**src/rtl/serial_sub_pkg.sv**
```systemverilog
// Shared constants and types for the bit-serial subtractor tile.
package serial_sub_pkg;

  localparam int WIDTH = 6;
  localparam int CNT_W = 3;

  // Counter value on the edge that processes the MSB.
  localparam logic [CNT_W-1:0] LAST_BIT = CNT_W'(WIDTH - 1);

  // Only the two debug/status bits of the bidirectional bus are driven.
  localparam logic [7:0] UIO_OE = 8'b1100_0000;

  typedef enum logic [1:0] {
    IDLE  = 2'd0,
    SHIFT = 2'd1,
    DONE  = 2'd2
  } state_t;

endpackage

```
**src/rtl/full_subtractor_cell.sv**
```systemverilog
// One-bit full subtractor: d = a - b - bin, with borrow out.
module full_subtractor_cell (
  input  logic a,
  input  logic b,
  input  logic bin,
  output logic d,
  output logic bout
);

  // Borrow when b exceeds a, or when a equals b and a borrow arrives.
  assign d    = a ^ b ^ bin;
  assign bout = (~a & b) | (~(a ^ b) & bin);

endmodule

```
**src/rtl/tt_um_serial_subtractor_yoda.sv**
```systemverilog
// Bit-serial 6-bit subtractor D = A - B - Bin, LSB first, one bit per clock.
module tt_um_serial_subtractor_yoda
  import serial_sub_pkg::*;
(
  input  logic [7:0] ui_in,
  output logic [7:0] uo_out,
  input  logic [7:0] uio_in,
  output logic [7:0] uio_out,
  output logic [7:0] uio_oe,
  input  logic       ena,
  input  logic       clk,
  input  logic       rst_n
);

  // Input field decode.
  logic [WIDTH-1:0] a_in;
  logic [WIDTH-1:0] b_in;
  logic             start;
  logic             bin;

  assign a_in  = ui_in[WIDTH-1:0];
  assign start = ui_in[6];
  assign bin   = ui_in[7];
  assign b_in  = uio_in[WIDTH-1:0];

  wire unused = &{1'b0, ena, uio_in[7:6]};

  // Datapath and control state.
  state_t           state;
  logic [WIDTH-1:0] a_sr;
  logic [WIDTH-1:0] b_sr;
  logic [WIDTH-1:0] d_sr;
  logic             br;
  logic [CNT_W-1:0] cnt;
  logic [WIDTH-1:0] d_res;
  logic             bout_res;
  logic             busy;
  logic             done;

  logic cell_d;
  logic cell_bout;

  full_subtractor_cell u_cell (
    .a    (a_sr[0]),
    .b    (b_sr[0]),
    .bin  (br),
    .d    (cell_d),
    .bout (cell_bout)
  );

  // FSM, shift registers, borrow flop and result registers.
  // NOTE: every register here, including the result, is asynchronously
  // cleared so a reset mid-operation leaves the outputs reading zero.
  always_ff @(posedge clk or negedge rst_n) begin
    if (!rst_n) begin
      state    <= IDLE;
      a_sr     <= '0;
      b_sr     <= '0;
      d_sr     <= '0;
      br       <= 1'b0;
      cnt      <= '0;
      d_res    <= '0;
      bout_res <= 1'b0;
      busy     <= 1'b0;
      done     <= 1'b0;
    end else begin
      // NOTE: non-blocking assignments so every branch reads the pre-edge
      // values of the shift registers and borrow.
      case (state)
        IDLE: begin
          if (start) begin
            a_sr  <= a_in;
            b_sr  <= b_in;
            br    <= bin;
            cnt   <= '0;
            busy  <= 1'b1;
            state <= SHIFT;
          end
        end

        SHIFT: begin
          a_sr <= a_sr >> 1;
          b_sr <= b_sr >> 1;
          d_sr <= {cell_d, d_sr[WIDTH-1:1]};
          br   <= cell_bout;
          cnt  <= cnt + 1'b1;
          if (cnt == LAST_BIT) begin
            d_res    <= {cell_d, d_sr[WIDTH-1:1]};
            bout_res <= cell_bout;
            busy     <= 1'b0;
            done     <= 1'b1;
            state    <= DONE;
          end
        end

        DONE: begin
          // Holding start keeps us here so one pulse launches one operation.
          if (!start) begin
            done  <= 1'b0;
            state <= IDLE;
          end
        end

        default: begin
          busy  <= 1'b0;
          done  <= 1'b0;
          state <= IDLE;
        end
      endcase
    end
  end

  // Output packing; the serial debug bit is gated so it reads 0 outside SHIFT.
  assign uo_out  = {done, bout_res, d_res};
  assign uio_out = {cell_d & (state == SHIFT), busy, 6'b0};
  assign uio_oe  = UIO_OE;

endmodule

```
**config.mk**
```make
export PLATFORM = ihp-sg13g2
export DESIGN_NAME = tt_um_serial_subtractor_yoda
export DESIGN_NICKNAME = d
export VERILOG_FILES = /design/src/rtl/serial_sub_pkg.sv /design/src/rtl/full_subtractor_cell.sv /design/src/rtl/tt_um_serial_subtractor_yoda.sv
export SDC_FILE = /design/constraint.sdc
export NUM_CORES = 1
export LEC_CHECK = 0
export BUFFER_PORTS_ARGS = -buffer_cell sg13g2_buf_2
export CORE_MARGIN = 25
export CORE_UTILIZATION = 50
export CTS_CLUSTER_DIAMETER = 50
export DETAILED_ROUTE_END_ITERATION = 7
export PLACE_DENSITY = 0.77
export SLEW_MARGIN = 20
export SYNTH_ARGS = -nofsm -noshare
export SYNTH_HDL_FRONTEND = slang
export SYNTH_HIERARCHICAL = 1
export SYNTH_SLANG_ARGS = --single-unit
export TNS_END_PERCENT = 50
```
**constraint.sdc**
```tcl
create_clock -name clk -period 2.1 [get_ports clk]
set_clock_uncertainty 0.1 [all_clocks]
set_input_delay 0.105 -clock clk [delete_from_list [all_inputs] [get_ports clk]]
set_output_delay 0.105 -clock clk [all_outputs]
set_load 0.02 [all_outputs]
```
==> results of run 1 <==
per-stage QoR:
stage                     hold slack, ns  std cells  utilization [%]  total power [uW]  worst slack [ns]
after floorplan                   0.1020        160                -              1790             1.190
after global placement            0.1817        173            55.76              1937            0.9987
after detailed placement          0.1914        173            55.76              1969            0.9753
after CTS                       0.005338        191            61.03              2274            0.7120
after global routing             0.01079        193            61.64              2388            0.6193
final                            0.01084        193            61.64              2262            0.7246
area by class of cell:
class	instances	area (sq um)	share of cell area, %
Inverter	4	21.77	0.6696
Timing Repair Buffer	48	493.5	15.18
Multi-Input combinational cell	86	936.2	28.79
Tie cell	14	101.6	3.125
Sequential cell	32	1568	48.21
Clock buffer	9	130.6	4.018
critical path: stages, from the launching register on:
cell and delay [ns]:
dfrbpq_1 0.24, buf_1 0.18, nor2b_2 0.09, buf_1 0.19, and2_1 0.15, buf_2 0.11
cells by family (layout without fill, tap and decap cells):
logic type	after synthesis	in the layout	share of synthesized area, %
compound gates	49	49	17.71
flops	32	32	57.20
buf+inv	28	61	8.143
simple gates	23	23	7.414
mux	12	12	7.944
other cells	2	14	0.5296
xor+xnor	2	2	1.059
worst min path at each step:
stage	slack (ns)	endpoint	cells after the start
detailed placement	0.19	b_sr[3]	1
floorplan	0.10	a_sr[0]	0
finish	0.01	a_sr[3]	3
CTS	0.005	b_sr[1]	3
global placement	0.18	a_sr[2]	2
global route	0.01	a_sr[3]	3
layer usage:
layer   vias to the layer above  GRT usage, %
Metal1                      612             -
Metal2                      537         11.92
Metal3                       14         7.319
Metal4                        0             0
Metal5                        -             0
flip-flops by register name, summed over array words and instances, names as in the netlist:
name / count
b_sr: 6
d_res: 6
busy: 1
bout_res: 1
d_sr: 5
done: 1
br: 1
state: 2
cnt: 3
a_sr: 6
where the power goes:
group          total, uW  internal, uW  switching (uW)
registers           1340          1210             129
clock network        291           156             135
logic                636           305             331
total               2260          1670             595
synth_stat cells, types with 2 or more instances:
master	instances	area share, %
nand2_1	7	1.9
mux2_1	12	7.9
a22oi_1	21	8.3
buf_1	20	5.3
inv_1	4	0.79
or2_1	2	0.66
nand3b_1	2	0.93
buf_2	2	0.66
nor2b_1	3	0.99
dfrbpq_1	32	57
nor2_1	5	1.3
o21ai_1	26	8.6
xnor2_1	2	1.1
==> flow_summary.ini, run 1 <==
[run_status]
status = finished, final reports clean

[drt]
wl_metal3_microns = 2099
num_vias = 1163
vias_per_cell = 6.026
metal4_length_microns = 56
metal2_length_microns = 2957
drc = 0
drt_wl_total_microns = 5113
postRouteAntennaNets = 0
highest_layer = Metal4
drt_iter0_drc = 112
wl_per_cell_microns = 26.49
dr.pass1.iters = 4

[die]
coreArea_sq_um = 5274
tap_cells = 0
die_area_sq_um = 15390
die_x_microns = 124.1
fp-row-count = 19
num_io_pins = 43
start_util_pct = 51.98
dieHeight_microns = 124.1

[critical_path]
r2r_cells = 5
start_kind = register
rr_endpoint = d_sr[5]
crit_type = register to primary output
crit_fanout = 8
worstSetupStartpoint = state[1]
rrSetupSlack_ns = 0.95
cp-endpoint = uio_out[7]
worst_ep_required_time_ns = 1.89
r2r_start = state[1]
endpoint_kind = primary output
cp.arrival_ns = 1.17

[sta]
finalSetupViolCount = 0
fin_tns_setup_ns = 0
worst_pin_slew_ns = 0.3317
rsz0062_at_grt = no
hold_violations = 0
slew_violations = 0
timing.fmax_mhz = 727.1
timing.final.crit_period_ns = 1.375
slew_headroom_pct = 86.77
period_share_pct = 65.49
drv_fanout = 0

[power_and_ir_drop]
p_leak_uw = 0.1497
peakVddDrop_v = 0.003331
power_density_nw_per_um2 = 695.7

[logic_synthesis]
ys_ff_latch = 32
yosys_warnings = 4
yosysUniqueCellTypes = 23
synth-seq-area-share_pct = 57.20
avgSynthCellArea_sq_um = 18.52
postSynthCellCount = 148
ys_dominant_reg_cell = dfrbpq_1
syn_area_sq_um = 2742

[cells_and_area]
final_area_sq_um = 3251
area_growth_pct = 18.60
drive_above_1_share_pct = 18.65
nets = 214
layout_commonest_cell = dfrbpq_1
layout_common_cells = 32 x dfrbpq_1, 26 x o21ai_1, 25 x buf_2
fill_cells = 259
num_antenna_cells = 0

[hold_path]
hold_start = ui_in[3]
min_path_type = input pin to register

[clocking]
clk_latency_ns = 0.22
hold_buffers = 9
cts.clk_slew.worst_paths_ns = 0.04
cts_sinks = 32
cts_tree = done
clockBufferDepth = 2
cts-buffers-inserted = 9
post-cts-setup-buffers = 0
htreeDepth = 3
clockRootBuffer = buf_4
postCtsResizedCells = 0

[global_routing]
grt_pass1_vias = 1192
grt_pass1_wl_microns = 7927
overflow = 0
grt_antenna_before_repair = 0
grt_usage_pct = 4.677
grt_max_degree = 9

[flow_run]
drv_cap = 0

[placement]
place_hpwl_microns = 3858
port-buffer-count = 25
place.gp.congestion = 0.4882
place_area_sq_um = 2941
No activity file was read; power rests on OpenSTA's default activity.
==> run 2, diff against run 1 <==
--- a/config.mk
+++ b/config.mk
@@ -7,10 +7,10 @@
 export LEC_CHECK = 0
 export BUFFER_PORTS_ARGS = -buffer_cell sg13g2_buf_2
 export CORE_MARGIN = 25
-export CORE_UTILIZATION = 50
+export CORE_UTILIZATION = 47
 export CTS_CLUSTER_DIAMETER = 50
 export DETAILED_ROUTE_END_ITERATION = 7
-export PLACE_DENSITY = 0.77
+export PLACE_DENSITY = 0.76
 export SLEW_MARGIN = 20
 export SYNTH_ARGS = -nofsm -noshare
 export SYNTH_HDL_FRONTEND = slang
==> constraint.sdc (replaced) <==
create_clock -name clk -period 1.2 [get_ports clk]
set_clock_uncertainty 0.1 [all_clocks]
set_input_delay 0.06 -clock clk [delete_from_list [all_inputs] [get_ports clk]]
set_output_delay 0.06 -clock clk [all_outputs]
set_load 0.02 [all_outputs]
==> run 2 against run 1 <==
Compared with the run above:
- wire length rose by 0.43%
- critical path depth rose by 1
- die area rose by 3.8%
- largest power group unchanged
==> flow_summary.ini, run 2 (synthesis results as in run 1) <==
[power_and_ir_drop]
power_density_nw_per_um2 = 1189
p_leak_uw = 0.1537
peakVddDrop_v = 0.01114

[die]
die_area_sq_um = 15970
dieHeight_microns = 126.4
tap_cells = 0
fp-row-count = 19
die_x_microns = 126.4
start_util_pct = 50.33
coreArea_sq_um = 5447
num_io_pins = 43

[cells_and_area]
area_growth_pct = 21.84
final_cells = 200
num_antenna_cells = 0
drive_above_1_share_pct = 18.50
final_area_sq_um = 3340
top_regs = a_sr (6), b_sr (6), d_res (6)
layout_commonest_cell = dfrbpq_1
layout_common_cells = 32 x dfrbpq_1, 26 x o21ai_1, 26 x buf_2
nets = 221

[clocking]
clockRootBuffer = buf_4
clk_latency_ns = 0.22
postCtsResizedCells = 0
clockBufferDepth = 2
cts.clk_slew.worst_paths_ns = 0.04
cts_sinks = 32
htreeDepth = 3
cts-buffers-inserted = 9
cts_tree = done

[placement]
place.gp.congestion = 0.5993
place_hpwl_microns = 3909
dp.cells = 176
place_area_sq_um = 2965
port-buffer-count = 25

[critical_path]
cp.arrival_ns = 1.11
crit_fanout = 7
worstSetupStartpoint = ui_in[6]
crit_path_max_incr_delay_ns = 0.34
cp_slowest_cell = dlygate4sd3_1
endpoint_kind = register
start_kind = input pin
worst_ep_required_time_ns = 1.19
r2r_start = cnt[0]
cp_top_family = buffers and inverters
path_buf_inv = 3
crit_type = input pin to register
cp_cell_sequence = dlygate4sd3_1, buf_2, nor2b_1, buf_1, a22oi_1, o21ai_1

[global_routing]
grt_usage_pct = 4.719
grt_pass1_vias = 1214
grt_pass1_wl_microns = 8078
grt_max_degree = 9
overflow = 0
grt_antenna_before_repair = 0

[run_status]
status = finished, final reports clean

[sta]
rsz0062_at_grt = no
worst_pin_slew_ns = 0.2131
timing.final.crit_period_ns = 1.118
period_share_pct = 93.14
slew_headroom_pct = 91.50
hold_violations = 0
drv_fanout = 0
slew_violations = 0
fin_tns_setup_ns = 0
finalSetupViolCount = 0
timing.fmax_mhz = 894.7

[drt]
drc = 0
postRouteAntennaNets = 0
vias_per_cell = 6.015
dr.pass1.iters = 4
wl_per_cell_microns = 25.68
num_vias = 1203
drt_wl_total_microns = 5135
drt_iter0_drc = 64

[flow_run]
drv_cap = 0

[hold_path]
min_path_type = register to register
hold_start = a_sr[3]
[run 2: cell count changes in the layout (fill, tap and decap cells not counted)]
cell and delta:
buf_2 +1, dlygate4sd3_1 +4, buf_1 +2
[run 2: report_power, final]
part / switching [uW] / total (uW) / internal (uW)
combinational: 587 / 1130 / 548
clock: 235 / 508 / 273
sequential: 219 / 2330 / 2110
total: 1040 / 3970 / 2930
[run 2: cell type report]
| type | instances | area (sq um) |
|---|---|---|
| Fill cell | 279 | 2107 |
| Sequential cell | 32 | 1568 |
| Multi-Input combinational cell | 86 | 936.2 |
| Inverter | 4 | 21.77 |
| Clock buffer | 9 | 130.6 |
| Tie cell | 14 | 101.6 |
| Timing Repair Buffer | 55 | 582.4 |
[run 2: what timing repair did]
action,4_1_cts,5_1_grt
hold endpoints to repair,17,0
setup buffers,0,0
hold buffers,15,0
setup endpoints to repair,0,0
[run 2: through the flow]
step | hold slack (ns) | power [uW] | utilization (%) | setup slack (ns)
final | 0.1987 | 3972 | 61.33 | 0.08233
after global routing | 0.2248 | 4204 | 61.33 | 0.01247
after CTS | 0.1998 | 3995 | 61.33 | 0.09893
after global placement | 0.1682 | 3403 | 54.43 | 0.1710
after floorplan | 0.05701 | 3132 | - | 0.2898
after detailed placement | 0.1731 | 3461 | 54.43 | 0.1198
[run 2: final timing paths]
| kind | end | slack [ns] | cells past startpoint |
|---|---|---|---|
| min reg2reg | a_sr[3] | 0.20 | 2 |
| max reg2reg | d_res[5] | 0.09 | 3 |
| max in group asynchronous | d_res[2] | 0.39 | 3 |
| min in group asynchronous | a_sr[0] | 0.33 | 2 |
| max | b_sr[2] | 0.08 | 6 |
| min | a_sr[3] | 0.20 | 2 |
[run 2: worst reg2reg max path, stage delays in order, from the launching register on]
cell      delay (ns)
dfrbpq_1        0.24
nand3b_1        0.22
or2_1           0.27
mux2_1          0.17
[run 2: per-layer routing]
metal | share of wire [%] | global-route usage, % | routed length [microns]
Metal2 | 52 | 11.90 | 2682
Metal3 | 47 | 7.480 | 2389
Metal4 | 1.2 | 0 | 63
Metal5 | 0 | 0 | 0
==> run 3, diff against run 2 <==
--- a/config.mk
+++ b/config.mk
@@ -7,10 +7,10 @@
 export LEC_CHECK = 0
 export BUFFER_PORTS_ARGS = -buffer_cell sg13g2_buf_2
 export CORE_MARGIN = 25
-export CORE_UTILIZATION = 47
+export CORE_UTILIZATION = 52
 export CTS_CLUSTER_DIAMETER = 50
 export DETAILED_ROUTE_END_ITERATION = 7
-export PLACE_DENSITY = 0.76
+export PLACE_DENSITY = 0.8
 export SLEW_MARGIN = 20
 export SYNTH_ARGS = -nofsm -noshare
 export SYNTH_HDL_FRONTEND = slang
==> constraint.sdc (replaced) <==
create_clock -name clk -period 1.17 [get_ports clk]
set_clock_uncertainty 0.1 [all_clocks]
set_input_delay 0.0585 -clock clk [delete_from_list [all_inputs] [get_ports clk]]
set_output_delay 0.0585 -clock clk [all_outputs]
set_load 0.02 [all_outputs]
==> run 3 against run 2 <==
Compared with the run above:
- worst hold slack worse by 0.15 ns
- power rose by 3.4%
- wire length rose by 4.8%
- first-iteration DRC count up 100%
- sequential cell count unchanged
- clock power increased by 3%
- register-to-register slack about the same
- combinational power rose by 5%
- global-route usage up 0.36 points
- sequential share of layout area grew 0.077 points
- highest routed layer unchanged
==> flow_summary.ini, run 3 (synthesis results as in run 1) <==
[run_status]
status = finished, final reports clean

[clocking]
cts_sinks = 32
cts-buffers-inserted = 9
cts.clk_slew.worst_paths_ns = 0.04
clockBufferDepth = 2
clk_latency_ns = 0.22
clockRootBuffer = buf_4
htreeDepth = 3
cts_tree = done

[global_routing]
grtUsagemetal3_pct = 7.395
overflow = 0
grt_pass1_wl_microns = 8546
grt.busiest_layer = Metal2
grt_usage_pct = 5.079
use_metal2_pct = 13.63
grt_pass1_vias = 1293
grt_max_degree = 9
use_metal4_pct = 0
grt_antenna_before_repair = 0

[drt]
drt_wl_total_microns = 5383
dr.pass1.iters = 4
postRouteAntennaNets = 0
drt_iter0_drc = 129
drc = 0
wl_per_cell_microns = 26.92
wl_metal3_microns = 2335
metal4_length_microns = 123
num_vias = 1235
vias_per_cell = 6.175
metal2_length_microns = 2924

[critical_path]
r2r_cells = 5
crit_type = input pin to register
start_kind = input pin
crit_fanout = 8
worst_ep_required_time_ns = 1.15
endpoint_kind = register
cp.arrival_ns = 1.07

[power_and_ir_drop]
power_density_nw_per_um2 = 1232
sw_frac_of_total_pct = 26.76
p_switching_uw = 1099
p_int_uw = 3008
peakVddDrop_v = 0.009971
p_leak_uw = 0.1215
p_comb_share_pct = 28.9
clock_power_share_pct = 12.7
p_seq_share_pct = 58.4

[die]
start_util_pct = 55.96
coreArea_sq_um = 4899
die_x_microns = 122.6
die_area_sq_um = 15030
tap_cells = 0
dieHeight_microns = 122.6
num_io_pins = 43
fp-row-count = 18

[cells_and_area]
utilization_pct = 68.07
nets = 221
fill_cells = 224
drive_above_1_share_pct = 19.00
layout_common_cells = 32 x dfrbpq_1, 26 x o21ai_1, 26 x buf_2
area_growth_pct = 21.64
num_antenna_cells = 0
layout_commonest_cell = dfrbpq_1
top_regs = a_sr (6), b_sr (6), d_res (6)
final_cells = 200

[sta]
drv_fanout = 0
hold_violations = 0
finalSetupViolCount = 0
worst_pin_slew_ns = 0.2220
fin_ws_ns = 0.07493
timing.final.crit_period_ns = 1.095
rsz0062_at_grt = no
timing.fmax_mhz = 913.2
period_share_pct = 93.60
slew_headroom_pct = 91.15
slew_violations = 0
fin_tns_setup_ns = 0

[hold_path]
hold_depth = 3
min_path_type = input pin to register

[placement]
place_hpwl_microns = 4027
pre_cts_ws_ns = 0.09608
dp.cells = 177
port-buffer-count = 25
place.gp.congestion = 0.5165

[flow_run]
drv_cap = 0
[run 3: cell count changes in the layout (fill, tap and decap cells not counted), sizes merged]
cell	previous run	this run
dlygate4sd3	15	14
buf	49	50
[run 3: worst paths after layout]
path / slack, ns / from / end
max: 0.07 / ui_in[6] / b_sr[2]
min: 0.05 / uio_in[2] / b_sr[2]
max reg2reg: 0.09 / state[1] / b_sr[2]
min reg2reg: 0.20 / done / done
max in group asynchronous: 0.34 / rst_n / done
min in group asynchronous: 0.34 / rst_n / b_sr[5]
[run 3: metal layers]
metal / up-vias / share of wire, %
Metal1: 627 / -
Metal2: 580 / 54
Metal3: 28 / 43
Metal4: 0 / 2.3
Metal5: - / 0
[run 3: timing repair]
item                       4_1_cts  5_1_grt
setup endpoints to repair        0        2
setup buffers                    0        0
gates resized for setup          0        1
hold buffers                    14        0
hold endpoints to repair        17        0
[run 3: cell type report]
class,count,area [sq um],area share [%]
repair buffers,55,573.4,17.19
multi-input cells,86,939.9,28.18
inverters,4,21.77,0.6529
flip-flops and latches,32,1568,47.01
clock buffers,9,130.6,3.917
tie cells,14,101.6,3.047
[run 3: worst max-delay path, stage by stage]
cell and delay (ns):
dlygate4sd3_1 0.36, buf_2 0.11, nor2b_2 0.15, buf_2 0.15
a22oi_1 0.10, o21ai_1 0.14
[run 3: metrics by stage]
stage,instance area (sq um),power (uW),hold slack (ns)
after global placement,2972,3487,0.1648
after CTS,3331,4113,0.002213
final,3335,4108,0.05111
after floorplan,2829,3212,0.05551
after detailed placement,2972,3559,0.1741
after global routing,3335,4335,0.05104
[run 3: power by group through the flow]
stage               logic (uW)  clock network, uW  registers (uW)
floorplan                  824                  0            2390
detailed placement        1140                  0            2420
global route              1310                583            2440
finish                    1190                524            2400
global placement          1100                  0            2390
CTS                       1180                536            2400
